`src/rtl/ctrl_pkg.sv`:
```
// Shared types for the multi-cycle decode controller: FSM states, opcode
// constants and the instruction-format classification.
package ctrl_pkg;

  typedef enum logic [2:0] {
    ST_FETCH,
    ST_DECODE,
    ST_EXEC,
    ST_MEM,
    ST_WB,
    ST_TRAP
  } ctrl_state_e;

  localparam logic [6:0] OP_R      = 7'b0110011;
  localparam logic [6:0] OP_IMM    = 7'b0010011;
  localparam logic [6:0] OP_LOAD   = 7'b0000011;
  localparam logic [6:0] OP_JALR   = 7'b1100111;
  localparam logic [6:0] OP_STORE  = 7'b0100011;
  localparam logic [6:0] OP_BRANCH = 7'b1100011;
  localparam logic [6:0] OP_LUI    = 7'b0110111;
  localparam logic [6:0] OP_AUIPC  = 7'b0010111;
  localparam logic [6:0] OP_JAL    = 7'b1101111;

  typedef enum logic [2:0] {
    CL_R,
    CL_I,
    CL_S,
    CL_B,
    CL_U,
    CL_J,
    CL_ILL
  } instr_class_e;

  function automatic instr_class_e classify(input logic [6:0] op);
    instr_class_e c;
    case (op)
      OP_R:                     c = CL_R;
      OP_IMM, OP_LOAD, OP_JALR: c = CL_I;
      OP_STORE:                 c = CL_S;
      OP_BRANCH:                c = CL_B;
      OP_LUI, OP_AUIPC:         c = CL_U;
      OP_JAL:                   c = CL_J;
      default:                  c = CL_ILL;
    endcase
    return c;
  endfunction

  // Bit order {r, i, s, b, u, j}; illegal opcodes map to all zero.
  function automatic logic [5:0] class_flags(input instr_class_e c);
    logic [5:0] f;
    case (c)
      CL_R:    f = 6'b100000;
      CL_I:    f = 6'b010000;
      CL_S:    f = 6'b001000;
      CL_B:    f = 6'b000100;
      CL_U:    f = 6'b000010;
      CL_J:    f = 6'b000001;
      default: f = 6'b000000;
    endcase
    return f;
  endfunction

endpackage

```
`src/rtl/decode_ctrl_if.sv`:
```
// Fetch/memory handshake and datapath control bundle of the decode controller.
// instr is taken on a cycle where instr_valid && instr_ready; mem_done is only honoured while mem_req is high.
interface decode_ctrl_if #(
  parameter int RETIRE_W = 32
);
  import ctrl_pkg::*;

  logic                instr_valid;
  logic [31:0]         instr;
  logic                instr_ready;
  logic                mem_done;
  logic                flush;
  logic [31:0]         ir;
  logic                r_type;
  logic                i_type;
  logic                s_type;
  logic                b_type;
  logic                u_type;
  logic                j_type;
  logic                ir_we;
  logic                pc_we;
  logic                reg_we;
  logic                mem_req;
  logic                mem_we;
  logic                trap;
  logic [RETIRE_W-1:0] retired;
  ctrl_state_e         state;

  modport slave (
    input  instr_valid, instr, mem_done, flush,
    output instr_ready, ir, r_type, i_type, s_type, b_type, u_type, j_type,
           ir_we, pc_we, reg_we, mem_req, mem_we, trap, retired, state
  );

  modport master (
    output instr_valid, instr, mem_done, flush,
    input  instr_ready, ir, r_type, i_type, s_type, b_type, u_type, j_type,
           ir_we, pc_we, reg_we, mem_req, mem_we, trap, retired, state
  );

endinterface

```
`src/rtl/decode_ctrl.sv`:
```
// Multi-cycle instruction sequencer: latches the instruction, drives the
// decoder format flags and datapath strobes, and counts retired instructions.
module decode_ctrl
  import ctrl_pkg::*;
#(
  parameter int RETIRE_W = 32
) (
  input  logic          clk,
  input  logic          rst_n,
  decode_ctrl_if.slave  bus
);

  ctrl_state_e         state_q, state_d;
  logic [31:0]         ir_q, ir_d;
  logic [5:0]          flags_q, flags_d;
  logic [RETIRE_W-1:0] retired_q, retired_d;

  instr_class_e cls;
  logic         is_load;
  logic         instr_ready, ir_we, pc_we, reg_we, mem_req, mem_we;

  assign cls     = classify(ir_q[6:0]);
  assign is_load = (ir_q[6:0] == OP_LOAD);

  always_comb begin
    state_d     = state_q;
    ir_d        = ir_q;
    instr_ready = 1'b0;
    ir_we       = 1'b0;
    pc_we       = 1'b0;
    reg_we      = 1'b0;
    mem_req     = 1'b0;
    mem_we      = 1'b0;

    // flush wins over everything and silences every strobe for its cycle.
    if (bus.flush) begin
      state_d = ST_FETCH;
    end else begin
      case (state_q)
        ST_FETCH: begin
          instr_ready = 1'b1;
          if (bus.instr_valid) begin
            ir_we   = 1'b1;
            ir_d    = bus.instr;
            state_d = ST_DECODE;
          end
        end
        ST_DECODE: state_d = (cls == CL_ILL) ? ST_TRAP : ST_EXEC;
        ST_EXEC: begin
          if (is_load || cls == CL_S) begin
            state_d = ST_MEM;
          end else if (cls == CL_B) begin
            pc_we   = 1'b1;
            state_d = ST_FETCH;
          end else begin
            state_d = ST_WB;
          end
        end
        ST_MEM: begin
          mem_req = 1'b1;
          mem_we  = (cls == CL_S);
          if (bus.mem_done) begin
            if (cls == CL_S) begin
              pc_we   = 1'b1;
              state_d = ST_FETCH;
            end else begin
              state_d = ST_WB;
            end
          end
        end
        ST_WB: begin
          reg_we  = 1'b1;
          pc_we   = 1'b1;
          state_d = ST_FETCH;
        end
        ST_TRAP: state_d = ST_TRAP;
        default: state_d = ST_FETCH;
      endcase
    end

    retired_d = retired_q + RETIRE_W'(pc_we);
    // Flags follow the instruction that will occupy the next state.
    flags_d = (state_d inside {ST_DECODE, ST_EXEC, ST_MEM, ST_WB})
              ? class_flags(classify(ir_d[6:0])) : 6'b0;
  end

  always_ff @(posedge clk) begin
    if (!rst_n) begin
      state_q   <= ST_FETCH;
      ir_q      <= '0;
      flags_q   <= '0;
      retired_q <= '0;
    end else begin
      state_q   <= state_d;
      ir_q      <= ir_d;
      flags_q   <= flags_d;
      retired_q <= retired_d;
    end
  end

  assign bus.instr_ready = instr_ready;
  assign bus.ir          = ir_q;
  assign {bus.r_type, bus.i_type, bus.s_type,
          bus.b_type, bus.u_type, bus.j_type} = flags_q;
  assign bus.ir_we       = ir_we;
  assign bus.pc_we       = pc_we;
  assign bus.reg_we      = reg_we;
  assign bus.mem_req     = mem_req;
  assign bus.mem_we      = mem_we;
  assign bus.trap        = (state_q == ST_TRAP);
  assign bus.retired     = retired_q;
  assign bus.state       = state_q;

endmodule

```
`src/flat_wrapper.sv`:
```
// flat-port wrapper written by rule: the top's interface ports become plain ports
module decode_ctrl_flat import ctrl_pkg::*;
#(
  parameter int RETIRE_W = 32
)
  (clk, rst_n, bus_instr_valid, bus_instr, bus_mem_done, bus_flush, bus_instr_ready, bus_ir, bus_r_type, bus_i_type, bus_s_type, bus_b_type, bus_u_type, bus_j_type, bus_ir_we, bus_pc_we, bus_reg_we, bus_mem_req, bus_mem_we, bus_trap, bus_retired, bus_state);
  decode_ctrl_if #(.RETIRE_W(RETIRE_W)) bus_i ();
  input  logic clk;
  input  logic rst_n;
  input wire logic [$bits(bus_i.instr_valid)-1:0] bus_instr_valid;
  input wire logic [$bits(bus_i.instr)-1:0] bus_instr;
  input wire logic [$bits(bus_i.mem_done)-1:0] bus_mem_done;
  input wire logic [$bits(bus_i.flush)-1:0] bus_flush;
  output wire logic [$bits(bus_i.instr_ready)-1:0] bus_instr_ready;
  output wire logic [$bits(bus_i.ir)-1:0] bus_ir;
  output wire logic [$bits(bus_i.r_type)-1:0] bus_r_type;
  output wire logic [$bits(bus_i.i_type)-1:0] bus_i_type;
  output wire logic [$bits(bus_i.s_type)-1:0] bus_s_type;
  output wire logic [$bits(bus_i.b_type)-1:0] bus_b_type;
  output wire logic [$bits(bus_i.u_type)-1:0] bus_u_type;
  output wire logic [$bits(bus_i.j_type)-1:0] bus_j_type;
  output wire logic [$bits(bus_i.ir_we)-1:0] bus_ir_we;
  output wire logic [$bits(bus_i.pc_we)-1:0] bus_pc_we;
  output wire logic [$bits(bus_i.reg_we)-1:0] bus_reg_we;
  output wire logic [$bits(bus_i.mem_req)-1:0] bus_mem_req;
  output wire logic [$bits(bus_i.mem_we)-1:0] bus_mem_we;
  output wire logic [$bits(bus_i.trap)-1:0] bus_trap;
  output wire logic [$bits(bus_i.retired)-1:0] bus_retired;
  output wire logic [$bits(bus_i.state)-1:0] bus_state;
  assign bus_i.instr_valid = bus_instr_valid;
  assign bus_i.instr = bus_instr;
  assign bus_i.mem_done = bus_mem_done;
  assign bus_i.flush = bus_flush;
  assign bus_instr_ready = bus_i.instr_ready;
  assign bus_ir = bus_i.ir;
  assign bus_r_type = bus_i.r_type;
  assign bus_i_type = bus_i.i_type;
  assign bus_s_type = bus_i.s_type;
  assign bus_b_type = bus_i.b_type;
  assign bus_u_type = bus_i.u_type;
  assign bus_j_type = bus_i.j_type;
  assign bus_ir_we = bus_i.ir_we;
  assign bus_pc_we = bus_i.pc_we;
  assign bus_reg_we = bus_i.reg_we;
  assign bus_mem_req = bus_i.mem_req;
  assign bus_mem_we = bus_i.mem_we;
  assign bus_trap = bus_i.trap;
  assign bus_retired = bus_i.retired;
  assign bus_state = bus_i.state;
  decode_ctrl #(.RETIRE_W(RETIRE_W)) u_core (.clk(clk), .rst_n(rst_n), .bus(bus_i));
endmodule
```
`config.mk`:
```
export PLATFORM = asap7
export DESIGN_NAME = decode_ctrl_flat
export DESIGN_NICKNAME = d
export VERILOG_FILES = /design/src/rtl/ctrl_pkg.sv /design/src/rtl/decode_ctrl_if.sv /design/src/rtl/decode_ctrl.sv /design/src/flat_wrapper.sv
export SDC_FILE = /design/constraint.sdc
export NUM_CORES = 1
export LEC_CHECK = 0
export BUFFER_PORTS_ARGS = -buffer_cell BUFx4_ASAP7_75t_R
export CORE_MARGIN = 1
export CORE_UTILIZATION = 45
export CORNER = WC
export CTS_BUF_LIST = BUFx16f_ASAP7_75t_R
export DETAILED_ROUTE_END_ITERATION = 10
export GPL_TIMING_DRIVEN = 0
export PLACE_DENSITY = 0.7
export RECOVER_POWER = 50
export SKIP_LAST_GASP = 1
export SYNTH_ARGS = -nofsm -noshare
export SYNTH_HDL_FRONTEND = slang
export SYNTH_SLANG_ARGS = --single-unit
```
`constraint.sdc`:
```
# times in ps, capacitances in fF
create_clock -name clk -period 1060 [get_ports clk]
set_input_delay 106 -clock clk [delete_from_list [all_inputs] [get_ports clk]]
set_output_delay 106 -clock clk [all_outputs]
set_load 1 [all_outputs]
```
# ---- Yosys cells after proc, flatten, opt, wreduce, memory -nomap -nowiden
# Cells that the tools add are included.
dict set report word_totals {
  register_bits 73
  n_memories 0
  wordCells 83
  output_inout_bits 80
  latch_bits 0
  rom_bits 0
  ramBits 0
  input_bits 37
}
dict set report classes {
  add_sub_neg 1
  n_reduce_logical 10
  order_cmp 0
  n_eq_ne 35
  shifts 0
  div_mod_pow 0
  n_mul 0
  bitwise_logic 1
  muxes 31
}
# op n
set op_table {}
lappend op_table {{== test 7 x 6 -> 1 bit (second input constant)} 6}
lappend op_table {{== test 7 bit (second input constant)} 6}
lappend op_table {{case mux 3 bit (6 select lines)} 2}
lappend op_table {{case mux 6 bit (6 select lines)} 1}
lappend op_table {{adder 32 x 1 -> 32 bit} 1}
lappend op_table {{== test 7 x 5 -> 1 bit (second input constant)} 4}
lappend op_table {{== test 3 x 2 -> 1 bit (second input constant)} 8}
lappend op_table {{two-way mux 3 bit} 7}
lappend op_table {{two-way mux 7 bit} 3}
lappend op_table {{== test 3 bit (second input constant)} 6}
lappend op_table {{two-way mux 1 bit} 16}
lappend op_table {{case mux 3 bit (5 select lines)} 1}
lappend op_table {{== test 7 x 2 -> 1 bit (second input constant)} 2}
lappend op_table {{== test 3 x 1 -> 1 bit (second input constant)} 3}
lappend op_table {{logical NOT 3 bit} 2}
lappend op_table {{OR reduction 3 bit} 2}
lappend op_table {{nonzero test 4 bit} 1}
lappend op_table {{OR reduction 2 bit} 2}
lappend op_table {{case mux 1 bit (3 select lines)} 1}
lappend op_table {{AND reduction 3 bit} 1}
lappend op_table {{AND reduction 2 bit} 1}
lappend op_table {{logical OR 1 bit} 1}
lappend op_table {{NOT 1 bit} 1}

# ---- Longest topological paths before layout
# Gate-level depths: netlist (run 1).
dict set report logic_depth {
  word_depth 11
  ltp_mapped 10
  ltp_nobuf 7
}

# ---- Worst setup path after synthesis (run 1)
# Ideal clock, no wire load.
dict set report synth_path {
  kind {register -> register}
  start {register u_core.state_q[1] (netlist: u_core.bus.state[1])}
  end {register u_core.flags_q[5]}
  setup_ps 27.3
  required_time_ps 1032.7
  path_slack_ps 586.5
  arrival_time_ps 446.2
  stages_incl_launch_ff 9
  cell_sequence {DFFHQNx1 -> BUFx3 -> AND2x2 -> AND5x1 -> AO21x1 -> AND4x1 -> OA31x2 -> OA211x2 -> BUFx3}
}
dict set report synth_via {
  elab_chain_cells 8
  word_cells_on_any_way 36
  cone_classes {22 x eq/ne; 8 x mux; 6 x reduce/logical}
}
# item line_no
set synth_rtl {}
lappend synth_rtl {{start: declaration} decode_ctrl.sv:13} ;# ctrl_state_e state_q, state_d;
lappend synth_rtl {{start signal: assignment} decode_ctrl.sv:94} ;# state_q <= state_d;
lappend synth_rtl {{logical NOT 3 bit} decode_ctrl.sv:39} ;# case (state_q)
lappend synth_rtl {{two-way mux 7 bit} decode_ctrl.sv:39}
lappend synth_rtl {{two-way mux 7 bit} decode_ctrl.sv:36} ;# if (bus.flush) begin
lappend synth_rtl {{== test 7 x 5 -> 1 bit (tied with other cells)} ctrl_pkg.sv:36} ;# case (op)
lappend synth_rtl {{OR reduction 3 bit / OR reduction 2 bit (equally long branches)} ctrl_pkg.sv:36}
lappend synth_rtl {{case mux 3 bit (6 select lines)} ctrl_pkg.sv:36}
lappend synth_rtl {{== test 3 bit (tied with other cells)} ctrl_pkg.sv:51} ;# case (c)
lappend synth_rtl {{case mux 6 bit (6 select lines)} ctrl_pkg.sv:51}
lappend synth_rtl {{end signal: assignment} decode_ctrl.sv:96} ;# flags_q <= flags_d;
lappend synth_rtl {{end: declaration} decode_ctrl.sv:15} ;# logic [5:0] flags_q, flags_d;
# Several ways; a longest one is shown, not always the timed one.
# A chain may end at the register's enable or synchronous reset.

# ---- Final worst setup path (run 1)
dict set report layout_path {
  start {register u_core.state_q[0] (netlist: u_core.bus.state[0])}
  end {output bus_pc_we}
}
dict set report layout_via {
  elab_chain_cells 3
  word_cells_on_any_way 5
  cone_classes {3 x eq/ne; 2 x mux}
}
# item line_no
set layout_rtl {}
lappend layout_rtl {{== test 3 bit / == test 3 x 2 -> 1 bit (equally long branches)} decode_ctrl.sv:39}
lappend layout_rtl {{case mux 1 bit (3 select lines) *} decode_ctrl.sv:39}
lappend layout_rtl {{two-way mux 1 bit *} decode_ctrl.sv:36}
lappend layout_rtl {{end: declaration} flat_wrapper.sv:23} ;# output wire logic [$bits(bus_i.pc_we)-1:0] bus_pc_we;
# Mark *: on every way between the ends. The rest lies on a longest branch, timed or not.

==> results of run 1 <==
==> cell families (layout without fill, tap and decap cells) <==
| logic type | Yosys count | after routing | share of synthesized area [%] |
|---|---|---|---|
| simple gates | 202 | 202 | 30.5 |
| buf+inv | 162 | 293 | 15.9 |
| compound gates | 96 | 96 | 19.0 |
| flops | 73 | 73 | 34.1 |
| xor+xnor | 2 | 2 | 0.513 |
==> tightest hold or removal path: cells and delay by family <==
kind            cells  cell delay [ps]
compound gates      1               14
buf+inv             1               32
simple gates        1               25
==> Yosys cell counts, drive strengths merged <==
cell / count / area, um2
OR2: 34 / 2.97
AND3: 29 / 2.54
OA22: 2 / 0.292
OA21: 5 / 0.510
OR3: 30 / 2.62
AOI211: 1 / 0.175
XNOR2: 2 / 0.321
AND4: 7 / 0.744
AO21: 25 / 2.19
AND2: 27 / 2.42
OA31: 3 / 0.656
AOI22: 1 / 0.146
OA221: 1 / 0.233
NOR2: 13 / 1.14
NOR3: 2 / 0.321
AO31: 8 / 1.87
AND5: 16 / 1.87
BUF: 67 / 5.63
DFFHQN: 73 / 21.3
NAND2: 8 / 0.700
OA211: 36 / 4.20
AOI21: 5 / 0.583
OR5: 5 / 0.583
OR4: 31 / 3.16
INV: 95 / 4.30
OAI21: 9 / 1.05
==> final cells by class <==
type                    instances  area [um2]
fillers                       760        56.0
multi-input cells             300        31.3
flip-flops and latches         73        21.3
repair buffers                115        11.7
plain buffers                  67        5.55
inverters                      95        4.18
clock buffers                   9        2.89
well taps                      86        2.51
clock inverters                 7       0.569
==> per-layer routing <==
metal | vias to the layer above | track usage, % | wire (um)
M1 | 2047 | - | -
M3 | 315 | 19.5 | 726
M5 | 0 | 3.78 | 67
M7 | - | 0 | 0
M6 | 0 | 0 | 0
M4 | 87 | 3.04 | 120
M2 | 2686 | 20.1 | 553
==> sequential cells by signal, summed over array words and instances, names as in the netlist <==
signal	count
u_core.bus.ir	32
u_core.bus.state	3
u_core.bus.retired	32
u_core.flags_q	6
==> metrics by stage <==
stage | util [%] | setup WS, ps | instances
2_1_floorplan | - | 587 | 535
3_3_place_gp | 56.4 | 512 | 736
3_5_place_dp | 56.4 | 512 | 736
4_1_cts | 59.0 | 484 | 752
5_1_grt | 58.8 | 428 | 752
6_report | 58.8 | 449 | 752
==> worst paths after layout <==
path / start / endpoint / slack, ps / depth (start not counted)
setup / recovery: u_core.bus.state[0] / bus_pc_we / 449 / 9
hold / removal: bus_instr[6] / u_core.flags_q[3] / 93 / 3
setup reg to reg: u_core.bus.state[0] / u_core.bus.retired[17] / 541 / 10
hold reg to reg: u_core.bus.retired[6] / u_core.bus.retired[6] / 98 / 1
==> cells in the final DEF, fill, tap and decap left out, types with 13 or more instances in the layout <==
cell	count
BUFx4	115
INVx1	94
DFFHQNx1	73
BUFx2	51
OA211x2	36
OR2x2	34
OR4x1	31
OR3x1	30
AND3x1	29
AND2x2	26
AO21x1	25
AND5x1	16
NOR2x1	13
==> power by group through the flow <==
| stage | Sequential, uW | Clock (uW) | Combinational (uW) |
|---|---|---|---|
| after floorplan | 70.5 | 0 | 16.1 |
| after global placement | 70.6 | 0 | 24.8 |
| after detailed placement | 70.6 | 0 | 25.1 |
| after CTS | 69.1 | 78.3 | 25.2 |
| after global routing | 69.0 | 81.1 | 26.0 |
| final | 69.0 | 78.0 | 24.8 |
==> out/qor.csv, run 1 <==
metric;value;unit
status;completed;
P per Cell Area;2150;nW/um2
TritonCTS Sinks;73;
Final Skew;4.63;ps
Sw Share;23.7;%
drt via density;6.83;
slowest cell delay on critical path;72;ps
combinational power share;14.5;%
Die X;13.8;um
cell area after synthesis;62.5;um2
DP Area;76.7;um2
maximum VDD drop;1.27;mV
DRC Markers;0;
CTS Buffer Depth;2;
Fin Setup TNS;0;ps
final period utilization;57.6;%
Syn-to-layout area delta;28.0;%
via count;5135;
Worst EP arrival;505;ps
DRT iter0 DRCs;157;
die span in y;13.8;um
router iterations before antenna repair;3;
CTS Buf Count;9;
Psw;40.8;uW
Std-Cell Rows;43;
synth unique cells;33;
Cells after Synth;535;
CP Max Fanout;10;
internal power;130;uW
post-CTS setup buffer count;0;
final setup violating endpoints;0;
Flop pwr share;40.2;%
f_max;1640;MHz
GRT Overall Usage;9.53;%
IO Count;117;
Post-DRT Antenna Nets;0;
Crit path buffers/inverters;6;
die area;190;um2
root buf cell;BUFx16f;
synthesized area per cell;0.117;um2
grt ovf;0;
CTS tree;built;
YS warnings;1;
type of origin of the critical path;flip-flop;
initial core utilization;45.9;%
Worst Path Required;954;ps
cell family with most CP delay;buffers and inverters;
Crit Path Category;flip-flop to output port;
sequential fraction of the synthesis area;34.1;%
Max-slew headroom;70.4;%
minimum clock period;611;ps
drt wl/cell;1.95;um
fraction of layout cells with a size suffix above 1;47.9;%
largest net degree at the start of global routing;14;
fin area;80.0;um2
worst-margin pin slew;94.8;ps
PostCTS Resize Cnt;0;
Core ar.;136;um2
hold crit path type;input pin to flip-flop;
vias in the first global route;4995;
cts hold-fix bufs;0;
Static Leak;1.24;uW
# Max-Cap Violations;0;
Worst-Skew Late Latency;66;ps
Total Power Consumption;172;uW
hold slack;93.0;ps
clock slew at reported path FFs;16;ps
Crit. End Element;output port;
Max Transition Viols Final;0;
H-Tree Depth;3;
final wirelength;1470;um
Most common cell on crit path;BUFx6f;
RSZ-0062 raised after global routing;false;
Antenna Cells;0;
GP Congestion;0.526;
slowest library cell on the worst path;DFFHQNx1;
detailed placer's ending HPWL;1130;um
worst-path cell chain;BUFx2, INVx1, AND4x1, BUFx6f, AND2x4, AOI22x1, INVx2, BUFx6f, BUFx4;
Final Hold Vio Count;0;
first-pass GRT wire length;2350;um
Post-Syn Nets;572;
Clk network pwr share;45.4;%
final net count;698;
Port Buffers;115;
FF+latch count, synth;73;
No activity file was read; power rests on OpenSTA's default activity.
==> inputs of run 2 (changes only) <==
Clock period 1060 ps to 620 ps, I/O delays scaled along.
==> run 2 against run 1 <==
Utilization barely moved. Die area did not move. Sequential cell count unchanged. Sequential share of layout area about the same.
==> out/qor.csv, run 2 (same netlist as run 1, synthesis figures left out) <==
metric;value;unit;change
status;completed;;
maximum VDD drop;2.16;mV;+71%
slowest cell delay on critical path;109;ps;+37 ps
Worst Path Required;558;ps;-396 ps
clock slew at reported path FFs;16;ps;about the same
fraction of layout cells with a size suffix above 1;48.0;%;+0.15 points
vias in the first global route;4995;;unchanged
GRT Overall Usage;9.53;%;unchanged
Max-slew headroom;70.4;%;about the same
Worst Reg-to-Reg Cells;9;;-1
router iterations before antenna repair;4;;+1
global routing usage on M2;20.1;%;unchanged
drt via density;6.80;;-0.39%
TritonCTS Sinks;73;;unchanged
grt ovf;0;;unchanged
cell family with most CP delay;buffers and inverters;;
most frequent cells in the layout;BUFx4, INVx1, DFFHQNx1;;
Die X;13.8;um;unchanged
type of origin of the critical path;flip-flop;;
final wirelength;1470;um;about the same
M4 wire length;121;um;+0.83%
Port Buffers;115;;unchanged
f_max;1830;MHz;
CP Max Fanout;10;;unchanged
worst-margin pin slew;94.8;ps;-0.000778 ps
slowest library cell on the worst path;DFFHQNx1;;
final setup violating endpoints;0;;unchanged
final net count;698;;unchanged
Worst EP arrival;483;ps;-21 ps
Syn-to-layout area delta;28.0;%;about the same
minimum clock period;545;ps;
largest net degree at the start of global routing;14;;unchanged
PostCTS Resize Cnt;0;;unchanged
CTS tree;built;;
DRT iter0 DRCs;149;;-5.1%
fin area;80.0;um2;about the same
Final Skew;4.60;ps;-0.0313 ps
first-pass GRT wire length;2350;um;unchanged
M4 usage;3.04;%;unchanged
Crit. End Element;output port;;
DP Area;76.7;um2;unchanged
hold crit path type;input pin to flip-flop;;
via count;5115;;-0.39%
hold slack;49.1;ps;-44.0 ps
Static Leak;1.24;uW;about the same
CTS Buf Count;9;;unchanged
RSZ-0062 raised after global routing;false;;
Hold Path Sink;u_core.flags_q[3];;
Crit Path Category;flip-flop to output port;;
Std-Cell Rows;43;;unchanged
IO Count;117;;unchanged
Core ar.;136;um2;unchanged
Crit Reg-Reg Startpoint;u_core.bus.state[0];;
H-Tree Depth;3;;unchanged
P per Cell Area;3660;nW/um2;+70%
commonest non-fill, non-tap cell in the layout;BUFx4;;
DRC Markers;0;;unchanged
WL M3;727;um;+0.14%
initial core utilization;45.9;%;unchanged
detailed placer's ending HPWL;1130;um;unchanged
Crit path buffers/inverters;4;;-2
CTS Buffer Depth;2;;unchanged
root buf cell;BUFx16f;;
cts hold-fix bufs;0;;unchanged
hold_sp;bus_instr[6];;
post-CTS setup buffer count;0;;unchanged
M2 wire length;553;um;unchanged
drt wl/cell;1.95;um;about the same
die span in y;13.8;um;unchanged
Max Transition Viols Final;0;;unchanged
# Max-Cap Violations;0;;unchanged
Antenna Cells;0;;unchanged
die area;190;um2;unchanged
hold-critical path depth;3;;unchanged
worst-path cell chain;INVx1, AND5x1, AO21x1, AOI22x1, INVx2, BUFx6f, BUFx4;;
flop-to-flop setup slack;105;ps;-436 ps
reg2reg end;u_core.flags_q[2];;
GP Congestion;0.526;;unchanged
GRT busiest layer;M2;;
Fin Setup TNS;0;ps;unchanged
Post-DRT Antenna Nets;0;;unchanged
Worst-Skew Late Latency;66;ps;about the same
Final Hold Vio Count;0;;unchanged
final period utilization;87.9;%;
M3 usage;19.5;%;unchanged
==> run 2: worst max-delay path by stage <==
stage	slack, ps	to	start	depth (start not counted)
final	75	bus_pc_we	u_core.bus.ir[6]	7
after CTS	88	bus_pc_we	u_core.bus.ir[6]	7
after floorplan	147	u_core.flags_q[5]	u_core.bus.state[1]	8
after detailed placement	125	u_core.flags_q[5]	u_core.bus.state[1]	8
after global placement	129	u_core.flags_q[5]	u_core.bus.state[0]	10
after global routing	54	bus_pc_we	u_core.bus.ir[6]	7
==> run 2: through the flow <==
| stage | utilization [%] | worst slack, ps | instances | total power (uW) |
|---|---|---|---|---|
| 4_1_cts | 59.0 | 88.4 | 752 | 294 |
| 2_1_floorplan | - | 147 | 535 | 147 |
| 5_1_grt | 58.8 | 54.2 | 752 | 300 |
| 3_5_place_dp | 56.4 | 125 | 736 | 163 |
| 3_3_place_gp | 56.4 | 129 | 736 | 162 |
| 6_report | 58.8 | 74.8 | 752 | 293 |
==> run 2: final cells by class <==
class / instances / area [um2]
fill: 761 / 56.0
multi-input combinational: 300 / 31.3
clock inverter: 7 / 0.569
clock buffer: 9 / 2.89
inverter: 95 / 4.24
tap: 86 / 2.51
buffer: 67 / 5.48
timing repair buffer: 115 / 11.7
sequential: 73 / 21.3
==> run 2: metal layers <==
metal | vias up | part of all wire, %
M1 | 2047 | -
M2 | 2664 | 38
M3 | 317 | 49
M4 | 87 | 8.2
M5 | 0 | 4.6
M6 | 0 | 0
M7 | - | 0
==> run 2: worst reg2reg max path, delay by kind of cell (launching register included) <==
family | cells | stage delay (ps)
AOI/OAI and AO/OA | 1 | 42
buffers and inverters | 4 | 204
and+or+nand+nor | 4 | 176
DFF | 1 | 72
==> run 2: where the power goes <==
part | total [uW] | internal [uW] | switching (uW)
combinational | 41.7 | 24.1 | 16.6
sequential | 118 | 116 | 1.94
clock | 133 | 82.0 | 51.1
total | 293 | 222 | 69.7
==> inputs of run 3 (changes only) <==
Settings changed: CTS_BUF_LIST BUFx16f_ASAP7_75t_R to default.
Clock period 620 ps to 605 ps, I/O delays scaled along.
==> run 3 against run 2 <==
Utilization is 1.4 points lower. Global-route usage is 0.077 points lower. Via count hardly changed. Clock skew is 1.8 ps higher. Sequential share of layout area is 0.66 points higher. Largest cell class unchanged. Largest power group is now sequential cells.
==> out/qor.csv, run 3 (same netlist as run 1, synthesis figures left out) <==
metric;value;unit;change
# Max-Cap Violations;0;;unchanged
CTS tree;built;;
maximum VDD drop;1.60;mV;-26%
Port Buffers;115;;unchanged
most frequent cells in the layout;BUFx4, INVx1, DFFHQNx1;;
hold crit path type;input pin to flip-flop;;
slowest cell delay on critical path;79;ps;-30 ps
die area;190;um2;unchanged
final net count;698;;unchanged
root buf cell;BUFx4;;
vias in the first global route;4991;;-0.080%
PostCTS Resize Cnt;0;;unchanged
Max Transition Viols Final;0;;unchanged
grt ovf;0;;unchanged
initial core utilization;45.9;%;unchanged
Syn-to-layout area delta;24.9;%;
minimum clock period;564;ps;
Crit Path Category;flip-flop to output port;;
Fin Setup TNS;0;ps;unchanged
cell family with most CP delay;buffers and inverters;;
commonest non-fill, non-tap cell in the layout;BUFx4;;
Final Hold Vio Count;0;;unchanged
TritonCTS Sinks;73;;unchanged
slowest library cell on the worst path;DFFHQNx1;;
cts hold-fix bufs;0;;unchanged
Crit. End Element;output port;;
Die X;13.8;um;unchanged
IO Count;117;;unchanged
drt wl/cell;1.95;um;-0.27%
DRC Markers;0;;unchanged
final wirelength;1470;um;-0.27%
P per Cell Area;2960;nW/um2;-19%
final setup violating endpoints;0;;unchanged
Worst Path Required;545;ps;-14 ps
worst-path cell chain;BUFx2, INVx5, AND4x1, BUFx6f, AND2x4, AOI22x1, INVx2, BUFx6f, BUFx4;;
f_max;1770;MHz;
CTS Buf Count;9;;unchanged
RSZ-0062 raised after global routing;false;;
flop-to-flop setup slack;83;ps;-21 ps
Crit path buffers/inverters;6;;+2
fraction of layout cells with a size suffix above 1;48.3;%;+0.30 points
Std-Cell Rows;43;;unchanged
clock slew at reported path FFs;37;ps;+21 ps
GP Congestion;0.526;;unchanged
Core ar.;136;um2;unchanged
GRT Overall Usage;9.46;%;-0.077 points
Static Leak;1.19;uW;-3.8%
die span in y;13.8;um;unchanged
status;completed;;
first-pass GRT wire length;2340;um;-0.26%
worst-margin pin slew;98.1;ps;+3.39 ps
final period utilization;93.2;%;
via count;5110;;-0.098%
Final Skew;6.35;ps;+1.76 ps
DRT iter0 DRCs;116;;-22%
Post-DRT Antenna Nets;0;;unchanged
largest net degree at the start of global routing;14;;unchanged
Max-slew headroom;69.3;%;-1.1 points
final worst setup slack;40.9;ps;-33.9 ps
CP Max Fanout;10;;unchanged
Worst EP arrival;504;ps;+20 ps
post-CTS setup buffer count;0;;unchanged
Most common cell on crit path;BUFx6f;;
drt via density;6.80;;about the same
type of origin of the critical path;flip-flop;;
detailed placer's ending HPWL;1130;um;unchanged
router iterations before antenna repair;4;;unchanged
Setup WS pre-CTS;110;ps;-15.0 ps
Antenna Cells;0;;unchanged
H-Tree Depth;3;;unchanged
fill count;766;;+0.66%
CTS Buffer Depth;2;;unchanged
Worst-Skew Late Latency;94;ps;+28 ps
[run 3: cell types whose count changed in the layout (fill, tap and decap cells not counted)]
| cell | previous run | this run |
|---|---|---|
| BUFx2 | 52 | 53 |
| BUFx4 | 115 | 124 |
| BUFx16f | 9 | 0 |
| INVx1 | 93 | 91 |
| INVx2 | 2 | 3 |
[run 3: through the flow]
step,hold slack (ps),util [%],total power [uW],area (um2),cells
CTS,10.6,57.5,233,78.3,752
global route,7.47,57.4,239,78.1,752
detailed placement,96.8,56.4,167,76.7,736
global placement,93.4,56.4,166,76.7,736
floorplan,78.1,-,151,62.5,535
finish,13.6,57.4,231,78.1,752
[run 3: area by class of cell]
class | count | area (um2) | share of cell area, %
Buffer | 67 | 5.48 | 7.02
Clock buffer | 10 | 0.991 | 1.27
Clock inverter | 6 | 0.525 | 0.672
Inverter | 95 | 4.26 | 5.45
Multi-Input combinational cell | 300 | 31.3 | 40.1
Sequential cell | 73 | 21.3 | 27.3
Tap cell | 86 | 2.51 | 3.21
Timing Repair Buffer | 115 | 11.7 | 15.0
[run 3: worst register-to-register path: stages (launching register included)]
cell	delay (ps)
DFFHQNx1	79
BUFx2	54
NAND2x1	26
OR4x1	69
BUFx2	53
BUFx3	50
BUFx3	48
NAND2x1	32
OA21x2	42
AND4x2	49
[run 3: path summary, 6_finish.rpt]
path / from / to / cells past startpoint
hold reg to reg: u_core.bus.retired[6] / u_core.bus.retired[6] / 1
setup / recovery: u_core.bus.state[0] / bus_pc_we / 9
hold / removal: bus_instr[6] / u_core.flags_q[3] / 3
setup reg to reg: u_core.bus.state[0] / u_core.flags_q[2] / 9
[run 3: per-layer routing]
metal	part of all wire, %	vias to the layer above	GRT usage (%)	routed length [um]
M4	8.0	90	2.90	117
M3	50	298	19.5	731
M2	38	2675	20.1	551
M7	0	-	0	0
M5	4.4	0	3.46	64
M1	-	2047	-	-
M6	0	0	0	0
[run 3: report_power, final]
group	internal [uW]	switching [uW]
registers	117	2.01
logic	24.7	17.1
clock network	26.4	43.2
total	168	62.3
